`config.mk`:
```
export PLATFORM = asap7
export DESIGN_NAME = signed_forward_converter_flat
export DESIGN_NICKNAME = d
export VERILOG_FILES = /design/src/rtl/rns_pkg.sv /design/src/rtl/signed_forward_converter_if.sv /design/src/rtl/rns_mod_adder.sv /design/src/rtl/signed_forward_converter.sv /design/src/flat_wrapper.sv
export SDC_FILE = /design/constraint.sdc
export NUM_CORES = 1
export LEC_CHECK = 0
export ABC_AREA = 1
export BUFFER_PORTS_ARGS = -buffer_cell BUFx2_ASAP7_75t_R
export CORE_ASPECT_RATIO = 1.75
export CORE_UTILIZATION = 35
export CORNER = TC
export DETAILED_ROUTE_END_ITERATION = 12
export PLACE_DENSITY_LB_ADDON = 0.08
export SLEW_MARGIN = 15
export SYNTH_ARGS = -nofsm -noshare
export SYNTH_HDL_FRONTEND = slang
export SYNTH_SLANG_ARGS = --single-unit
```
`constraint.sdc`:
```
# times in ps, capacitances in fF
create_clock -name clk -period 588 [get_ports clk]
set_input_delay 29.4 -clock clk [delete_from_list [all_inputs] [get_ports clk]]
set_output_delay 29.4 -clock clk [all_outputs]
set_load 2 [all_outputs]
```
`src/rtl/rns_pkg.sv`:
```
// ---------------------------------------------------------------------------
// rns_pkg
// Shared constants and types for the {2^n-1, 2^n, 2^n+1} residue datapath.
//   N           residue width n
//   M1/M2/M3    moduli 2^n-1, 2^n, 2^n+1; M is their product
//   CNT_W       width of the chunk-fold counter
//   state_t     forward-converter FSM encoding
//   RANGE_LO/HI signed limits of the reverse converter's legal range
// ---------------------------------------------------------------------------
package rns_pkg;

  localparam int N     = 3;
  localparam int M1    = 2**N - 1;
  localparam int M2    = 2**N;
  localparam int M3    = 2**N + 1;
  localparam int M     = M1 * M2 * M3;
  localparam int CNT_W = 2;

  // Index of the last n-bit chunk (x2) folded before the sign correction.
  localparam logic [CNT_W-1:0] LAST_CHUNK = CNT_W'(2);

  typedef enum logic [1:0] {
    ST_IDLE = 2'd0,
    ST_FOLD = 2'd1,
    ST_CORR = 2'd2,
    ST_DONE = 2'd3
  } state_t;

  // Legal signed range of the reverse converter: -M/2 .. M/2-1.
  localparam logic signed [3*N-1:0] RANGE_LO = (3*N)'(-(M / 2));
  localparam logic signed [3*N-1:0] RANGE_HI = (3*N)'(M / 2 - 1);

endpackage

```
`src/rtl/signed_forward_converter_if.sv`:
```
// ---------------------------------------------------------------------------
// signed_forward_converter_if
// Operand/residue handshake bundle of the signed forward converter.
//   in_valid/in_ready/in_x           operand channel (3n-bit two's complement)
//   out_valid/out_ready              residue channel handshake
//   out_r1/out_r2/out_r3             residues mod 2^n-1, 2^n, 2^n+1
//   out_range_err                    present only with SFC_RANGE_CHECK_EN
// Modports: slave = converter side, master = producer/consumer side.
// ---------------------------------------------------------------------------
interface signed_forward_converter_if;
  import rns_pkg::*;

  logic           in_valid;
  logic           in_ready;
  logic [3*N-1:0] in_x;
  logic           out_valid;
  logic           out_ready;
  logic [N-1:0]   out_r1;
  logic [N-1:0]   out_r2;
  logic [N:0]     out_r3;
`ifdef SFC_RANGE_CHECK_EN
  logic           out_range_err;
`endif

  modport slave (
    input  in_valid, in_x, out_ready,
    output in_ready, out_valid, out_r1, out_r2, out_r3
`ifdef SFC_RANGE_CHECK_EN
    , output out_range_err
`endif
  );

  modport master (
    output in_valid, in_x, out_ready,
    input  in_ready, out_valid, out_r1, out_r2, out_r3
`ifdef SFC_RANGE_CHECK_EN
    , input out_range_err
`endif
  );

endinterface

```
`src/rtl/rns_mod_adder.sv`:
```
// ---------------------------------------------------------------------------
// rns_mod_adder
// Combinational modular add/subtract for modulus 2^n-1 or 2^n+1.
//   a, b    operands (n+1 bits); a already reduced, b < 2^n
//   sel_m3  0: modulus 2^n-1, 1: modulus 2^n+1
//   sub     0: (a+b) mod m, 1: (a-b) mod m
//   sum     reduced result (n+1 bits)
// One n+2-bit add/subtract plus a single conditional correction by the
// modulus; for 2^n-1 the compare against m folds the all-ones pattern to 0.
// ---------------------------------------------------------------------------
module rns_mod_adder
  import rns_pkg::*;
(
  input  logic [N:0] a,
  input  logic [N:0] b,
  input  logic       sel_m3,
  input  logic       sub,
  output logic [N:0] sum
);

  logic [N+1:0] modulus;
  logic [N+1:0] ext_a;
  logic [N+1:0] ext_b;
  logic [N+1:0] total;

  assign modulus = sel_m3 ? (N+2)'(M3) : (N+2)'(M1);
  assign ext_a   = {1'b0, a};
  assign ext_b   = {1'b0, b};
  assign total   = ext_a + ext_b;

  always_comb begin
    sum = '0;
    if (sub) begin
      // Borrow case wraps by adding the modulus back once.
      if (a < b) sum = (N+1)'(ext_a + modulus - ext_b);
      else       sum = (N+1)'(ext_a - ext_b);
    end else begin
      if (total >= modulus) sum = (N+1)'(total - modulus);
      else                  sum = (N+1)'(total);
    end
  end

endmodule

```
`src/rtl/signed_forward_converter.sv`:
```
// ---------------------------------------------------------------------------
// signed_forward_converter
// Binary-to-RNS forward converter for {2^n-1, 2^n, 2^n+1}. A 3n-bit two's
// complement operand is folded one n-bit chunk per cycle into mod 2^n-1 and
// mod 2^n+1 accumulators, then a sign correction uses 2^3n = 1 (mod 2^n-1)
// and 2^3n = -1 (mod 2^n+1): r1 = acc1 - s, r3 = acc3 + s.
// Ports:
//   clk  rising-edge clock
//   rst  asynchronous active-high reset
//   bus  signed_forward_converter_if.slave (operand in, residues out)
// Optional feature: define SFC_RANGE_CHECK_EN to add out_range_err, set when
// the operand lies outside -M/2 .. M/2-1.
// ---------------------------------------------------------------------------
module signed_forward_converter
  import rns_pkg::*;
(
  input  logic                          clk,
  input  logic                          rst,
  signed_forward_converter_if.slave     bus
);

  state_t           state_reg, state_next;
  logic [CNT_W-1:0] cnt_reg, cnt_next;
  logic [3*N-1:0]   x_reg, x_next;
  logic [N:0]       acc1_reg, acc1_next;
  logic [N:0]       acc3_reg, acc3_next;
  logic [N-1:0]     r1_reg, r1_next;
  logic [N-1:0]     r2_reg, r2_next;
  logic [N:0]       r3_reg, r3_next;
`ifdef SFC_RANGE_CHECK_EN
  logic             err_reg, err_next;
`endif

  logic [2:0][N-1:0] chunk;
  logic              sign;
  logic              in_corr;
  logic [N:0]        operand;
  logic [N:0]        sum1;
  logic [N:0]        sum3;

  genvar gi;
  generate
    for (gi = 0; gi < 3; gi++) begin : g_chunk
      assign chunk[gi] = x_reg[gi*N +: N];
    end
  endgenerate

  assign sign    = x_reg[3*N-1];
  assign in_corr = (state_reg == ST_CORR);

  // Both accumulators see the same second operand: the current chunk while
  // folding, the sign bit during correction.
  assign operand = in_corr ? (N+1)'(sign) : {1'b0, chunk[cnt_reg]};

  rns_mod_adder u_add_m1 (
    .a      (acc1_reg),
    .b      (operand),
    .sel_m3 (1'b0),
    .sub    (in_corr),
    .sum    (sum1)
  );

  // Chunk x1 carries weight 2^n = -1 (mod 2^n+1), hence the subtract.
  rns_mod_adder u_add_m3 (
    .a      (acc3_reg),
    .b      (operand),
    .sel_m3 (1'b1),
    .sub    (!in_corr && (cnt_reg == CNT_W'(1))),
    .sum    (sum3)
  );

  always_comb begin
    state_next = state_reg;
    cnt_next   = cnt_reg;
    x_next     = x_reg;
    acc1_next  = acc1_reg;
    acc3_next  = acc3_reg;
    r1_next    = r1_reg;
    r2_next    = r2_reg;
    r3_next    = r3_reg;
`ifdef SFC_RANGE_CHECK_EN
    err_next   = err_reg;
`endif
    case (state_reg)
      ST_IDLE: begin
        if (bus.in_valid) begin
          x_next     = bus.in_x;
          acc1_next  = '0;
          acc3_next  = '0;
          cnt_next   = '0;
          state_next = ST_FOLD;
        end
      end
      ST_FOLD: begin
        acc1_next = sum1;
        acc3_next = sum3;
        if (cnt_reg == LAST_CHUNK) begin
          cnt_next   = '0;
          state_next = ST_CORR;
        end else begin
          cnt_next = cnt_reg + CNT_W'(1);
        end
      end
      ST_CORR: begin
        // The mod 2^n-1 result is always below 2^n-1, so its top bit is 0.
        r1_next    = sum1[N-1:0];
        r2_next    = chunk[0];
        r3_next    = sum3;
`ifdef SFC_RANGE_CHECK_EN
        err_next   = ($signed(x_reg) < RANGE_LO) || ($signed(x_reg) > RANGE_HI);
`endif
        state_next = ST_DONE;
      end
      ST_DONE: begin
        if (bus.out_ready) state_next = ST_IDLE;
      end
      default: state_next = ST_IDLE;
    endcase
  end

  always_ff @(posedge clk or posedge rst) begin
    if (rst) begin
      state_reg <= ST_IDLE;
      cnt_reg   <= '0;
      x_reg     <= '0;
      acc1_reg  <= '0;
      acc3_reg  <= '0;
      r1_reg    <= '0;
      r2_reg    <= '0;
      r3_reg    <= '0;
`ifdef SFC_RANGE_CHECK_EN
      err_reg   <= 1'b0;
`endif
    end else begin
      state_reg <= state_next;
      cnt_reg   <= cnt_next;
      x_reg     <= x_next;
      acc1_reg  <= acc1_next;
      acc3_reg  <= acc3_next;
      r1_reg    <= r1_next;
      r2_reg    <= r2_next;
      r3_reg    <= r3_next;
`ifdef SFC_RANGE_CHECK_EN
      err_reg   <= err_next;
`endif
    end
  end

  assign bus.in_ready  = (state_reg == ST_IDLE);
  assign bus.out_valid = (state_reg == ST_DONE);
  assign bus.out_r1    = r1_reg;
  assign bus.out_r2    = r2_reg;
  assign bus.out_r3    = r3_reg;
`ifdef SFC_RANGE_CHECK_EN
  assign bus.out_range_err = err_reg;
`endif

endmodule

```
`src/flat_wrapper.sv`:
```
// flat-port wrapper written by rule: the top's interface ports become plain ports
module signed_forward_converter_flat import rns_pkg::*;
  (clk, rst, bus_in_valid, bus_in_x, bus_out_ready, bus_in_ready, bus_out_valid, bus_out_r1, bus_out_r2, bus_out_r3);
  signed_forward_converter_if bus_i ();
  input  logic clk;
  input  logic rst;
  input wire logic [$bits(bus_i.in_valid)-1:0] bus_in_valid;
  input wire logic [$bits(bus_i.in_x)-1:0] bus_in_x;
  input wire logic [$bits(bus_i.out_ready)-1:0] bus_out_ready;
  output wire logic [$bits(bus_i.in_ready)-1:0] bus_in_ready;
  output wire logic [$bits(bus_i.out_valid)-1:0] bus_out_valid;
  output wire logic [$bits(bus_i.out_r1)-1:0] bus_out_r1;
  output wire logic [$bits(bus_i.out_r2)-1:0] bus_out_r2;
  output wire logic [$bits(bus_i.out_r3)-1:0] bus_out_r3;
  assign bus_i.in_valid = bus_in_valid;
  assign bus_i.in_x = bus_in_x;
  assign bus_i.out_ready = bus_out_ready;
  assign bus_in_ready = bus_i.in_ready;
  assign bus_out_valid = bus_i.out_valid;
  assign bus_out_r1 = bus_i.out_r1;
  assign bus_out_r2 = bus_i.out_r2;
  assign bus_out_r3 = bus_i.out_r3;
  signed_forward_converter u_core (.clk(clk), .rst(rst), .bus(bus_i));
endmodule
```
---- Word level (Yosys, flattened, before mapping) ----
Index checks and enable logic that the tools add are counted.
cells by class
  mux-type cells .......................... 19
  add/subtract/negate cells ............... 11
  equal/unequal tests ..................... 8
  reduce and logical (&&, ||, !) cells .... 7
  magnitude comparators ................... 5
operator list
  operator                                                           count
  two-way mux 4 bit                                                  7
  one-hot mux 4 bit (2 select lines)                                 2
  subtractor 4 bit                                                   4
  adder 4 x 3 -> 5 bit                                               2
  two-way mux 2 bit                                                  5
  < comparator 4 bit                                                 2
  one-hot mux 2 bit (4 select lines)                                 1
  binary-select mux 3 bit (select 2 bit)                             1
  equality test 2 bit, second input constant                         3
  two-way mux 3 bit                                                  2
  greater-or-equal comparator 5 x 3 -> 1 bit, second input constant  1
  greater-or-equal comparator 5 x 4 -> 1 bit, second input constant  1
  adder 4 x 3 -> 4 bit, second input constant                        1
  adder 4 bit, second input constant                                 1
  equality test 2 x 1 -> 1 bit, second input constant                2
  != test 2 bit, second input constant                               2
  one-hot mux 2 bit (2 select lines)                                 1
  AND reduction 2 bit                                                2
  subtractor 4 x 3 -> 4 bit, second input constant                   1
  subtractor 4 bit, second input constant                            1
  < comparator 2 x 3 -> 1 bit, second input constant                 1
  AND reduction 3 bit                                                1
  adder 2 x 1 -> 2 bit, second input constant                        1
  zero test 2 bit                                                    1
  other kinds (4)                                                    4
storage, ports and cells
  input bits .............................. 13
  bits in registers ....................... 31

---- Logic depth before layout (Yosys ltp) ----
Gate-level depths: netlist of run 1.
  depth in word-level cells ............... 8
  depth in mapped cells ................... 16
  depth with buffers taken out ............ 16

---- Modules after synthesis ----
Synthesis of run 1 repeated with hierarchy kept, for this count alone.
second synthesis, totals
  cell total of the unflattened synthesis .. 299
  area total of the unflattened synthesis .. 38.579 µm²
modules (own cells, without submodules)
  module                    area an instance (µm²)  instances  cells an instance
  signed_forward_converter  22.074                  1          149
  rns_mod_adder             8.252                   2          75

---- Worst setup path after synthesis of run 1 ----
Ideal clock, no wire load.
  path kind ............................... register -> register
  start point ............................. register u_core.cnt_reg[0]
  end point ............................... register u_core.acc3_reg[1]
  setup time .............................. 24.5 ps
  stages on the path, launching flop included .. 14
  arrival time ............................ 435.9 ps
  path buffers ............................ 1
  setup slack ............................. 127.7 ps
  required time ........................... 563.5 ps
  cell sequence ........................... DFFASRHQNx1 BUFx6f NAND2x2 OAI21x1 OAI21x1 NOR2x2 FAx1 INVx1 NOR3x1 OAI21x1 OAI21x1 AOI21x1 NOR3x1 OAI21x1
between the ends
  cells in the longest elaborated chain, start to end .. 8
  elaborated cells between the ends (all ways) .. 15
  those cells by class .................... add/sub (4); order compare (2); eq/ne (1); mux (7); reduce/logical (1)
RTL lines
  what                                                                            line                             text
  start: declaration                                                              signed_forward_converter.sv:23   logic [CNT_W-1:0] cnt_reg, cnt_next;
  start signal: assignment                                                        signed_forward_converter.sv:136  cnt_reg <= cnt_next;
  binary-select mux 3 bit (select 2 bit)                                          signed_forward_converter.sv:53   assign operand = in_corr ? (N+1)'(sign) : {1'b0, chunk[cnt_reg]};
  two-way mux 3 bit (implied by the code)                                         signed_forward_converter.sv:53
  two-way mux 3 bit                                                               signed_forward_converter.sv:53
  adder 4 x 3 -> 5 bit                                                            rns_mod_adder.sv:29              assign total = ext_a + ext_b;
  subtractor 4 bit or greater-or-equal comparator 5 x 4 -> 1 bit (tied branches)  rns_mod_adder.sv:38              if (total >= modulus) sum = (N+1)'(total - modulus);
  two-way mux 4 bit                                                               rns_mod_adder.sv:38
  two-way mux 4 bit (*)                                                           rns_mod_adder.sv:33              if (sub) begin
  one-hot mux 4 bit (2 select lines) (*)                                          signed_forward_converter.sv:84   case (state_reg)
  end signal: assignment                                                          signed_forward_converter.sv:139  acc3_reg <= acc3_next;
  end: declaration                                                                signed_forward_converter.sv:26   logic [N:0] acc3_reg, acc3_next;
Every way passes the cells marked *; elsewhere a longest branch is shown, timed or not. The select of a mux whose other input is x is not followed.
A chain may end at the register's enable or synchronous reset.

---- Worst setup path in the final report of run 1 ----
  start point ............................. register u_core.cnt_reg[0]
  end point ............................... register u_core.r3_reg[0] (netlist: u_core.bus.out_r3[0])
between the ends
  cells in the longest elaborated chain, start to end .. 7
  elaborated cells between the ends (all ways) .. 14
  those cells by class .................... add/sub (4); order compare (2); eq/ne (1); mux (6); reduce/logical (1)
RTL lines
  what                                                                            line                             text
  binary-select mux 3 bit (select 2 bit)                                          signed_forward_converter.sv:53
  two-way mux 3 bit (implied by the code)                                         signed_forward_converter.sv:53
  two-way mux 3 bit                                                               signed_forward_converter.sv:53
  adder 4 x 3 -> 5 bit                                                            rns_mod_adder.sv:29
  subtractor 4 bit or greater-or-equal comparator 5 x 4 -> 1 bit (tied branches)  rns_mod_adder.sv:38
  two-way mux 4 bit                                                               rns_mod_adder.sv:38
  two-way mux 4 bit (*)                                                           rns_mod_adder.sv:33
  end signal: assignment                                                          signed_forward_converter.sv:142  r3_reg <= r3_next;
  end: declaration                                                                signed_forward_converter.sv:29   logic [N:0] r3_reg, r3_next;
Marks and branches as above.

==> out/summary.md, run 1 <==
The flow ran to the end, and the final reports show no timing, DRC or antenna violations. The run gives 0 as the total of endpoints with negative setup slack in the final report. Wires add up to 751 um.

The first global-routing pass estimated 1.24 mm of wire. The number of resized instances in the post-cts repair step was 0. For the upper clock frequency limit, the log shows 2030 MHz. Summed over all nets, wire length on M4 after detailed routing comes to 29 um. Once placement finished, the instance area stood at 42.9 um2.

The synthesized netlist devotes 27.4% of its cell area to compound gates. In the synthesized netlist, the cells that appear most often are INVx1_ASAP7_75t_R (55), NOR2x1_ASAP7_75t_R (43), OAI21x1_ASAP7_75t_R (34), DFFASRHQNx1_ASAP7_75t_R (31), AO21x1_ASAP7_75t_R (30). The worst register-to-register path begins at u_core.cnt_reg[0]. In the final layout, the share of cells above drive strength 1 is 21.1%. The net count reported at finish is 385, and the diode insertion count for antenna repair is 0. The average routed wire per standard cell is 1.60 um.

The min-delay analysis places its worst path in the category in -> reg. The flip-flop count of the largest register after layout came out at 9. Worst min-delay path startpoint: bus_in_x[6]. The total count of hold-check failures in the final report was 0; the worst-case reg-to-reg path depth was 13. For the total non-filler cell area in the finished layout, the log shows 44.1 um2. In the synthesized netlist the async set-or-reset flop fraction comes to 100%. The HPWL after detailed placement is 627 um. Summing the areas of all xor and xnor instances in the mapped netlist gives 3.01% of the synthesized area. The tools report the total core area as 105 um2. Setup repair after global routing left no endpoint under its margin. Buffers added to address setup during post-CTS repair amount to 0. The number of distinct standard cells referenced by the synthesized netlist was 27. At the end of routability-driven placement, the weighted congestion stood at 0.554. The initialized floorplan defines 50 standard-cell rows.

The chip height is 15.7 um, and the iteration count of the initial detailed-routing pass is 2. In the global route stage, overall resource usage came out at 6.46%. The number of global-route vias before repair is 2,562, and the final period demand of the worst path is 492 ps. The floorplan step set the die width to 9.80 um.

Remaining number of nets flagged by the antenna check after routing: 0. Along the worst path, the maximum fanout reaches 12. On the worst path, the slowest cell contributes a delay of 113 ps. After the first detailed-routing iteration, the DRC count stood at 45. The most repeated library cell on the critical path was OAI21x1_ASAP7_75t_R.

By area, the combinational part of the netlist is dominated by compound AO/OA/AOI/OAI gates. After clock tree synthesis, the clock-pin slew on the worst setup and hold paths is 22 ps. The remaining global-route overflow is 0, and the via count is 2,558. Measured against its own limit, the worst slew margin works out to 57.9%. Using the TritonRoute via totals, the vias-per-cell ratio works out to 5.45. TritonCTS built the clock tree. For flop-to-flop paths, the worst setup slack is 96 ps. Simple-gate share of the synthesized area: 26.4%. The register bit total from synthesis was 31. The logs give 56 ps for the insertion delay of the later-clocked pin in the worst-skew pair and 0 for the count of maximum capacitance violations. 25 I/O pins were placed.

After clock tree synthesis, the flow added hold-fix buffers numbering 3. The wire length on M3 was 445 um; the total die area was 154 um2. Clock tree synthesis found a total of 31 sinks. DRC violation count after routing: 0.

The final clock skew is 3.58 ps, and the cell depth of the worst min-delay path is 3. The run gives 37.3 um2 as the total standard cell area after synthesis. Among all flip-flop cells after synthesis, the most frequent one is DFFASRHQNx1_ASAP7_75t_R. The synthesized area per cell was 0.122 um2; the top-area cell type share of the netlist area was 31.5%.

The tools report the routed length on M2 as 257 um. The root buffer cell chosen for the clock tree is BUFx4_ASAP7_75t_R. For the total CTS buffers, the log shows 5. For the arrival time of the worst setup path, the log shows 529 ps. The critical path is of the reg -> reg type. Summing the sequential cell areas from Yosys gives 31.5% of the chip area. The most used standard cell by instance count after synthesis is INVx1_ASAP7_75t_R.

The run gives 2 as the number of buffers on the longest clock path. The path with the worst hold slack has its endpoint at u_core.chunk[6]. Summed over all instances, the cell type with the most area after synthesis is DFFASRHQNx1_ASAP7_75t_R. The signal on the critical path passes through NAND2x2 > OAI21x1 > OAI21x1 > NOR2x2 > FAx1 > BUFx3 > INVx1 > NOR3x1 > OAI21x1 > OAI21x1 > AOI21x1 > NOR2x1 > OAI21x1. Post-synthesis share of cell area spent on full adders, half adders and majority gates: 2.19%.

The area growth from synthesis to layout is 18.1%. The starting density of the core came out at 35.5%. The post-route setup TNS is 0 ps, and the data required time at the worst endpoint is 624 ps. In this run the number of H-tree levels came out at 2. Entering global routing, the biggest net connects 32 pins. Endpoint type of the worst setup path: a register. The number of instances in the synthesized netlist came out at 307.

The tools report the launching element type of the critical path as a register. At the pin with the least slew margin, the transition time is 135 ps. The slowest stage of the critical path belongs to the cell DFFASRHQNx1_ASAP7_75t_R. The endpoint of the lowest-slack register-to-register path was u_core.bus.out_r3[0]. After filler insertion, the fill cell instance count of the layout stands at 617. The Yosys warning count was 1; the count of port buffers added during placement was 24.

The part of the cycle the worst path needs was 83.7%. Number of slew-limit violations in the final report: 0. By area the synthesized netlist is led by DFFASRHQNx1_ASAP7_75t_R (31%), OAI21x1_ASAP7_75t_R (11%), NOR2x1_ASAP7_75t_R (10%).
[worst max-delay path by stage]
stage,startpoint,to,slack [ps],cells after the start
floorplan,u_core.cnt_reg[0],u_core.acc3_reg[1],128,13
global placement,u_core.cnt_reg[0],u_core.bus.out_r3[0],98,13
detailed placement,u_core.cnt_reg[0],u_core.bus.out_r3[0],92,13
CTS,u_core.cnt_reg[0],u_core.acc3_reg[1],94,13
global route,u_core.cnt_reg[0],u_core.acc3_reg[1],70,13
finish,u_core.cnt_reg[0],u_core.bus.out_r3[0],96,13
[per-layer routing]
metal	track usage, %	share of wire, %
M2	11.5	34
M3	15.7	59
M4	1.60	3.9
M5	2.05	2.5
M6	0	0
M7	0	0
[critical path, delay by kind of cell, from the launching register on]
kind	cells	cell delay [ps]
flops	1	113
simple gates	4	106
compound gates	6	146
fa+ha+maj	1	61
buf+inv	2	42
[final cells by class]
type / instances / area, um2 / area share, %
tie cells: 31 / 1.36 / 3.08
flip-flops and latches: 31 / 11.8 / 26.7
clock inverters: 1 / 0.0875 / 0.198
repair buffers: 33 / 2.49 / 5.66
clock buffers: 7 / 0.860 / 1.95
multi-input cells: 208 / 22.0 / 49.9
inverters: 58 / 2.62 / 5.95
well taps: 100 / 2.92 / 6.62
[cell usage in the layout (no fill, tap or decap)]
cell type / Yosys / layout
BUFx8_ASAP7_75t_R: 0 / 2
NOR2x1_ASAP7_75t_R: 43 / 43
INVx2_ASAP7_75t_R: 2 / 2
NAND2x2_ASAP7_75t_R: 5 / 5
AND2x4_ASAP7_75t_R: 1 / 1
AO32x1_ASAP7_75t_R: 3 / 3
NOR3x1_ASAP7_75t_R: 4 / 4
AO21x1_ASAP7_75t_R: 30 / 30
NOR2x2_ASAP7_75t_R: 5 / 5
AOI21x1_ASAP7_75t_R: 19 / 19
XOR2x2_ASAP7_75t_R: 7 / 7
OR3x1_ASAP7_75t_R: 1 / 1
AND2x2_ASAP7_75t_R: 6 / 6
INVx4_ASAP7_75t_R: 0 / 1
TIEHIx1_ASAP7_75t_R: 1 / 31
NAND3x1_ASAP7_75t_R: 1 / 1
BUFx4_ASAP7_75t_R: 0 / 5
INVx1_ASAP7_75t_R: 55 / 55
BUFx2_ASAP7_75t_R: 4 / 27
INVx5_ASAP7_75t_R: 1 / 1
DFFASRHQNx1_ASAP7_75t_R: 31 / 31
AND3x1_ASAP7_75t_R: 8 / 8
AO21x2_ASAP7_75t_R: 1 / 1
OAI21x1_ASAP7_75t_R: 34 / 34
BUFx3_ASAP7_75t_R: 2 / 6
FAx1_ASAP7_75t_R: 4 / 4
OA21x2_ASAP7_75t_R: 7 / 7
OA211x2_ASAP7_75t_R: 2 / 2
NAND2x1_ASAP7_75t_R: 27 / 27
[cells by family (layout without fill, tap and decap cells)]
group / after synthesis / in the layout
compound gates: 96 / 96
buf+inv: 67 / 99
other cells: 1 / 31
xor+xnor: 7 / 7
flops: 31 / 31
fa+ha+maj: 4 / 4
simple gates: 101 / 101
[through the flow]
step                      cells  util [%]  worst slack [ps]  hold slack, ps
after floorplan             337         -               128            40.1
after global routing        469      42.0              70.1            1.51
after CTS                   469      42.0              94.2            2.38
after global placement      458      40.9              98.2            56.5
after detailed placement    458      40.9              92.4            56.6
final                       469      42.0              95.7            3.65
Power of run 1 is left out: the tool's default activity adds up to more than one toggle a clock period on the data nets, which glitch-free logic cannot reach.
==> run 2: changes to the inputs <==
- clock period: 588 -> 480 ps (I/O delays scaled with it)
==> run 2 against run 1 <==
  * The flow now finishes with violations (hold timing)
  * Maximum frequency rose by 12%
  * Count of clock-buffer cells in the layout unchanged
  * Sequential share of layout area shrank 0.47 points
==> out/summary.md, run 2 (synthesis gave the netlist of run 1 again) <==
The tree built by TritonCTS fans out to 31 sinks. The routed length on M2 was 236 um; the final period demand of the worst path was 441 ps. The critical path contains buffers and inverters numbering 3 combined.

The total area inside the core boundary comes to 105 um2. Derived from the worst setup path, the maximum achievable clock frequency is 2270 MHz. Setup repair after global routing left no endpoint under its margin. The launching element type of the critical path was a register. Walking the worst path, the cells encountered are BUFx3 > INVx2 > NOR2x2 > NAND2x1 > AOI21x1 > NOR2x1 > AOI21x1 > FAx1 > NOR2x1 > INVx1 > NAND2x1 > OA21x2 > AO21x1 > OAI21x1 > OAI21x1. For the pin with the worst max-slew slack, the measured transition is 97.9 ps.

By startpoint and endpoint, the worst setup path is classified as reg -> reg. In the detailed route, the total length drawn on M4 is 35 um. The run gives 44.9 um2 as the total non-filler cell area in the finished layout. At the worst endpoint, the required time is 519 ps. Pin placement for this block handled 25 I/O pins. Headroom to the max-slew limit came out at 69.4%. On the critical path, the stage with the largest delay is an instance of DFFASRHQNx1_ASAP7_75t_R. The part of the cycle the worst path needs works out to 91.8%.

The tools report the endpoint of the lowest-slack register-to-register path as u_core.acc3_reg[1]. The root buffer cell was BUFx4_ASAP7_75t_R. Entering global routing, the biggest net connects 32 pins.

The checks that failed: hold timing. The HPWL after detailed placement came out at 629 um. In this run the register-to-register setup slack is 39 ps.

For the total wire length after detailed routing, the log shows 757 um. The number of global-route vias before repair is 2,501, and the number of rows created at floorplan is 50. The total count of hold-check failures in the final report was 1. In this run the worst path has a maximum fanout of 12. The clock passes through at most 2 buffers. The global-route usage over all layers is 6.40%. The number of slew-limit violations in the final report is 0, and the flip-flop count of the largest register after layout is 9. The standard cell area after detailed placement is 43.3 um2. The remaining number of nets flagged by the antenna check after routing is 0, and the net count reported at finish is 395. Of the cells placed in the final design, the portion with a size suffix greater than 1 is 23.2%. Clock-pin slew was measured on the worst setup and hold paths at 22 ps. The number of cells on the worst reg-to-reg path is 15.

In the layout the commonest cells are INVx1_ASAP7_75t_R (55), NOR2x1_ASAP7_75t_R (43), OAI21x1_ASAP7_75t_R (34). For the worst-skew pair, the clock arrives at the later sink with an insertion delay of 56 ps. The logs give 457 um for the wire length on M3 and 0 ps for the post-route setup TNS. The source of the worst register-to-register timing path is u_core.cnt_reg[0]. After the first detailed-routing iteration, the DRC count stood at 24.

The count of maximum capacitance violations is 0, and the total die area is 154 um2. Across the routed clock network, the largest skew measured is 3.44 ps. The average vias per placed instance is 5.48, and the starting density of the core is 35.5%. The level count of the clock H-tree was 2. The count of buffers added on input and output ports is 24.

Among cell families on the critical path, the largest total delay comes from compound AO/OA/AOI/OAI gates. 0 antenna diodes ended up in the layout. The arrival time of the worst setup path is 480 ps, and the iteration count of the initial detailed-routing pass is 4. In this run the vertical extent of the chip is 15.7 um. TritonCTS built the clock tree. The global-route wire length before repair was 1.21 mm; the total of endpoints with negative setup slack in the final report was 0. The layout filler cell count is 587.

The DRC violation count after routing was 0. The commonest non-fill, non-tap cell in the layout was INVx1_ASAP7_75t_R. The path type of the worst min-delay path is in -> async.

The worst hold slack after final layout was -0.544 ps. Clock tree synthesis inserted a total of 5 buffers. The via count came out at 2,625. After detailed routing, the average wire length per cell comes to 1.58 um. The core occupancy in the finished layout is 42.7%. From synthesis to final layout, the design area changed by 20.2%. Global routing finished with a remaining overflow of 0. The flow ran to the end, but the final reports show violations.

The die is 9.80 um wide. In this design, the stage delay of the slowest critical-path cell is 56 ps. The tools report the endpoint type of the worst setup path as a register. Routability-driven placement finished with a final weighted congestion of 0.550.
## run 2: layout make-up
cell class	instances	area (um2)	area share (%)
multi-input cells	208	22.0	49.0
well taps	100	2.92	6.50
clock buffers	7	0.860	1.92
flip-flops and latches	31	11.8	26.2
clock inverters	1	0.0875	0.195
inverters	58	2.62	5.85
tie cells	31	1.36	3.02
repair buffers	43	3.28	7.31
## run 2: how the worst max path moves through the flow
| stage | depth (start not counted) | to | startpoint |
|---|---|---|---|
| 3_5_place_dp | 15 | u_core.acc3_reg[1] | u_core.cnt_reg[0] |
| 4_1_cts | 15 | u_core.acc3_reg[1] | u_core.cnt_reg[0] |
| 6_report | 15 | u_core.acc3_reg[1] | u_core.cnt_reg[0] |
| 5_1_grt | 15 | u_core.acc3_reg[1] | u_core.cnt_reg[0] |
| 2_1_floorplan | 13 | u_core.acc3_reg[1] | u_core.cnt_reg[0] |
| 3_3_place_gp | 14 | u_core.acc1_reg[1] | u_core.state_reg[0] |
## run 2: through the flow
| step | setup WS [ps] | std cells |
|---|---|---|
| floorplan | 19.7 | 337 |
| CTS | 42.5 | 479 |
| detailed placement | 39.9 | 462 |
| global placement | 41.4 | 462 |
| finish | 39.1 | 479 |
| global route | 21.2 | 479 |
## run 2: timing repair
item                                   in CTS  in global routing
setup buffers                               0                  0
setup endpoints to repair                   0                  0
hold buffers                                9                  0
endpoints found under the hold margin       9                  0
resized for setup                           0                  0
## run 2: worst reg2reg max path, delay by kind of cell, from the launching register on
family,cells,stage delay (ps)
flops,1,56
compound gates,6,131
fa+ha+maj,1,27
simple gates,5,123
buf+inv,3,88
## run 2: per-layer routing
layer	track usage, %	part of all wire (%)
M2	10.8	31
M3	16.0	60
M4	1.47	4.6
M5	2.27	3.6
M6	0	0
M7	0	0
Power of run 2 is left out for the same reason.
==> run 3: changes to the inputs <==
- PLACE_DENSITY_LB_ADDON: 0.08 -> not set
==> run 3 against run 2 <==
  * The run now ends clean
  * Largest cell class unchanged
  * Via count is 2.0% lower
  * Critical path depth unchanged
  * Wire length is 2.1% lower
  * Highest routed layer unchanged
  * Flip-flop and latch count is the same
  * Global-route usage about the same
==> out/summary.md, run 3 (synthesis gave the netlist of run 1 again) <==
The flow ran to the end, and the final reports show no timing, DRC or antenna violations. The total of endpoints with negative setup slack in the final report came out at 0. The tools report the number of rows created at floorplan as 50. In this run the count of I/O pins placed on the die edge is 25. For this block, the via count after detailed routing is 2,573.

The run gives 31 as the number of clock sinks seen by CTS. Leaving out fill and tap cells, the most frequent cell in the layout is INVx1_ASAP7_75t_R. The data required time at the worst endpoint came out at 519 ps. The largest net degree at the start of global routing came out at 32. In this run the register-to-register setup slack is 43 ps. For this run, the post-layout net count is 392.

The average vias per placed instance is 5.42. Compared with the post-synthesis result, the final layout area differs by 19.5%. The initial utilization of the core area, before any placement, comes to 35.5%. Clock-pin slew was measured on the worst setup and hold paths at 20 ps.

For the pin with the worst max-slew slack, the measured transition is 95.3 ps. In this run the worst setup path begins at u_core.state_reg[0]. The root buffer cell is BUFx4_ASAP7_75t_R.

The run gives 475 ps as the arrival time of the worst setup path. The tools report the number of global-route vias before repair as 2,584. HPWL after detailed placement: 624 um. The number of slew-limit violations in the final report was 0. The number of setup buffers added after CTS is 0.

Flip-flop count of the largest register after layout: 9. Source of the worst register-to-register timing path: u_core.state_reg[0]. By startpoint and endpoint, the worst setup path is classified as reg -> reg. Setup repair after global routing left no endpoint under its margin. After the first detailed-routing iteration, the DRC count stood at 27. For the total CTS buffers, the log shows 5.

Counting I/O delays and the setup requirement, the final critical path takes 437 ps. The diode insertion count for antenna repair is 0. The congestion estimate from routability-driven global placement came to 0.533.

Global routing consumed, over all layers together, 6.37% of the routing resources. Final clock skew: 3.38 ps. For the iteration count of the initial detailed-routing pass, the log shows 3. Leaving out fill and tap cells, the most frequent cells in the layout are INVx1_ASAP7_75t_R (55), NOR2x1_ASAP7_75t_R (43), OAI21x1_ASAP7_75t_R (34). STA classifies the critical path startpoint as a register. The tool flagged a number of max-cap violations equal to 0.

The average routed wire per standard cell works out to 1.56 um. The endpoint of the lowest-slack register-to-register path is u_core.acc3_reg[1]. For the final routed database, the setup TNS stands at 0 ps.

Of the available clock period, the critical path in the final layout requires 91.0%. Insertion delay of the later-clocked pin in the worst-skew pair: 55 ps. The layout has 596 filler cells. Of all nets on the critical path, the largest fanout is 6. TritonCTS built the clock tree. The capturing element of the worst setup path was u_core.acc3_reg[1]. The total count of hold-check failures in the final report was 0; the chip height was 15.7 um. The routed design has 741 um of wire. The worst hold path belongs to the class in -> async. The longest clock path from root to sink contains 2 buffers. The count of port buffers added during placement is 24, and the remaining number of nets flagged by the antenna check after routing is 0.

The core region is 105 um2. Of the cells placed in the final design, the portion with a size suffix greater than 1 is 22.4%. The global-route wire length before repair was 1.22 mm; the remaining global-route overflow was 0. In the routed design, unresolved DRC markers number 0. At the end of the flow the core is filled with cells to 42.5%. Level count of the clock H-tree: 2. For this run, the top clock speed supported by timing is 2290 MHz.

The worst pin sits at a relative slew slack of 70.2%. The die width is 9.80 um. Endpoint type of the worst setup path: a register. Measured in cells, the most critical reg-to-reg path has a length of 15. The die covers 154 um2.
-- run 3: how the worst min path moves through the flow --
stage                      from            endpoint  slack, ps  depth (start not counted)
global placement    bus_in_x[0]     u_core.chunk[0]         51                          2
finish                      rst  u_core.acc1_reg[2]          1                          3
CTS                 bus_in_x[6]     u_core.chunk[6]      0.007                          3
floorplan           bus_in_x[0]     u_core.chunk[0]         35                          1
global route        bus_in_x[4]     u_core.chunk[4]        0.2                          3
detailed placement  bus_in_x[0]     u_core.chunk[0]         51                          2
-- run 3: cell type report --
| type | count | area, um2 | area share (%) |
|---|---|---|---|
| clock buffers | 7 | 0.889 | 2.00 |
| inverters | 58 | 2.62 | 5.89 |
| tie cells | 31 | 1.36 | 3.04 |
| well taps | 100 | 2.92 | 6.54 |
| flip-flops and latches | 31 | 11.8 | 26.4 |
| repair buffers | 40 | 3.05 | 6.84 |
| multi-input cells | 208 | 22.0 | 49.3 |
-- run 3: through the flow --
stage                     area [um2]  hold WS (ps)  cells  setup WS [ps]
after global routing            44.6         0.175    475           26.0
after detailed placement        43.2          51.2    461           40.9
after global placement          43.2          51.2    461           48.8
after floorplan                 38.6          34.7    337           19.7
final                           44.6          1.24    475           43.4
after CTS                       44.4       0.00689    472           44.4
-- run 3: repair_timing --
item	4_1_cts	5_1_grt
hold buffers	4	3
hold endpoints to repair	4	3
resized for setup	0	0
-- run 3: worst max-delay path: stages (launching register included) --
cell and delay [ps]:
DFFASRHQNx1_ASAP7_75t_R 87, NAND2x2_ASAP7_75t_R 35, NOR2x1_ASAP7_75t_R 21, INVx1_ASAP7_75t_R 16
OAI21x1_ASAP7_75t_R 27, NOR2x2_ASAP7_75t_R 25, INVx1_ASAP7_75t_R 17, AOI21x1_ASAP7_75t_R 18
FAx1_ASAP7_75t_R 28, NOR2x1_ASAP7_75t_R 28, INVx1_ASAP7_75t_R 26, NAND2x1_ASAP7_75t_R 19
OA21x2_ASAP7_75t_R 25, AO21x1_ASAP7_75t_R 20, OAI21x1_ASAP7_75t_R 11, OAI21x1_ASAP7_75t_R 15
-- run 3: metal layers --
metal	vias up	GRT usage, %	wire length, um
M5	0	2.16	19
M2	1429	10.3	220
M3	62	16.5	471
M4	16	1.31	29
M6	0	0	0
M7	-	0	0
M1	1066	-	-
Power of run 3 is left out for the same reason.
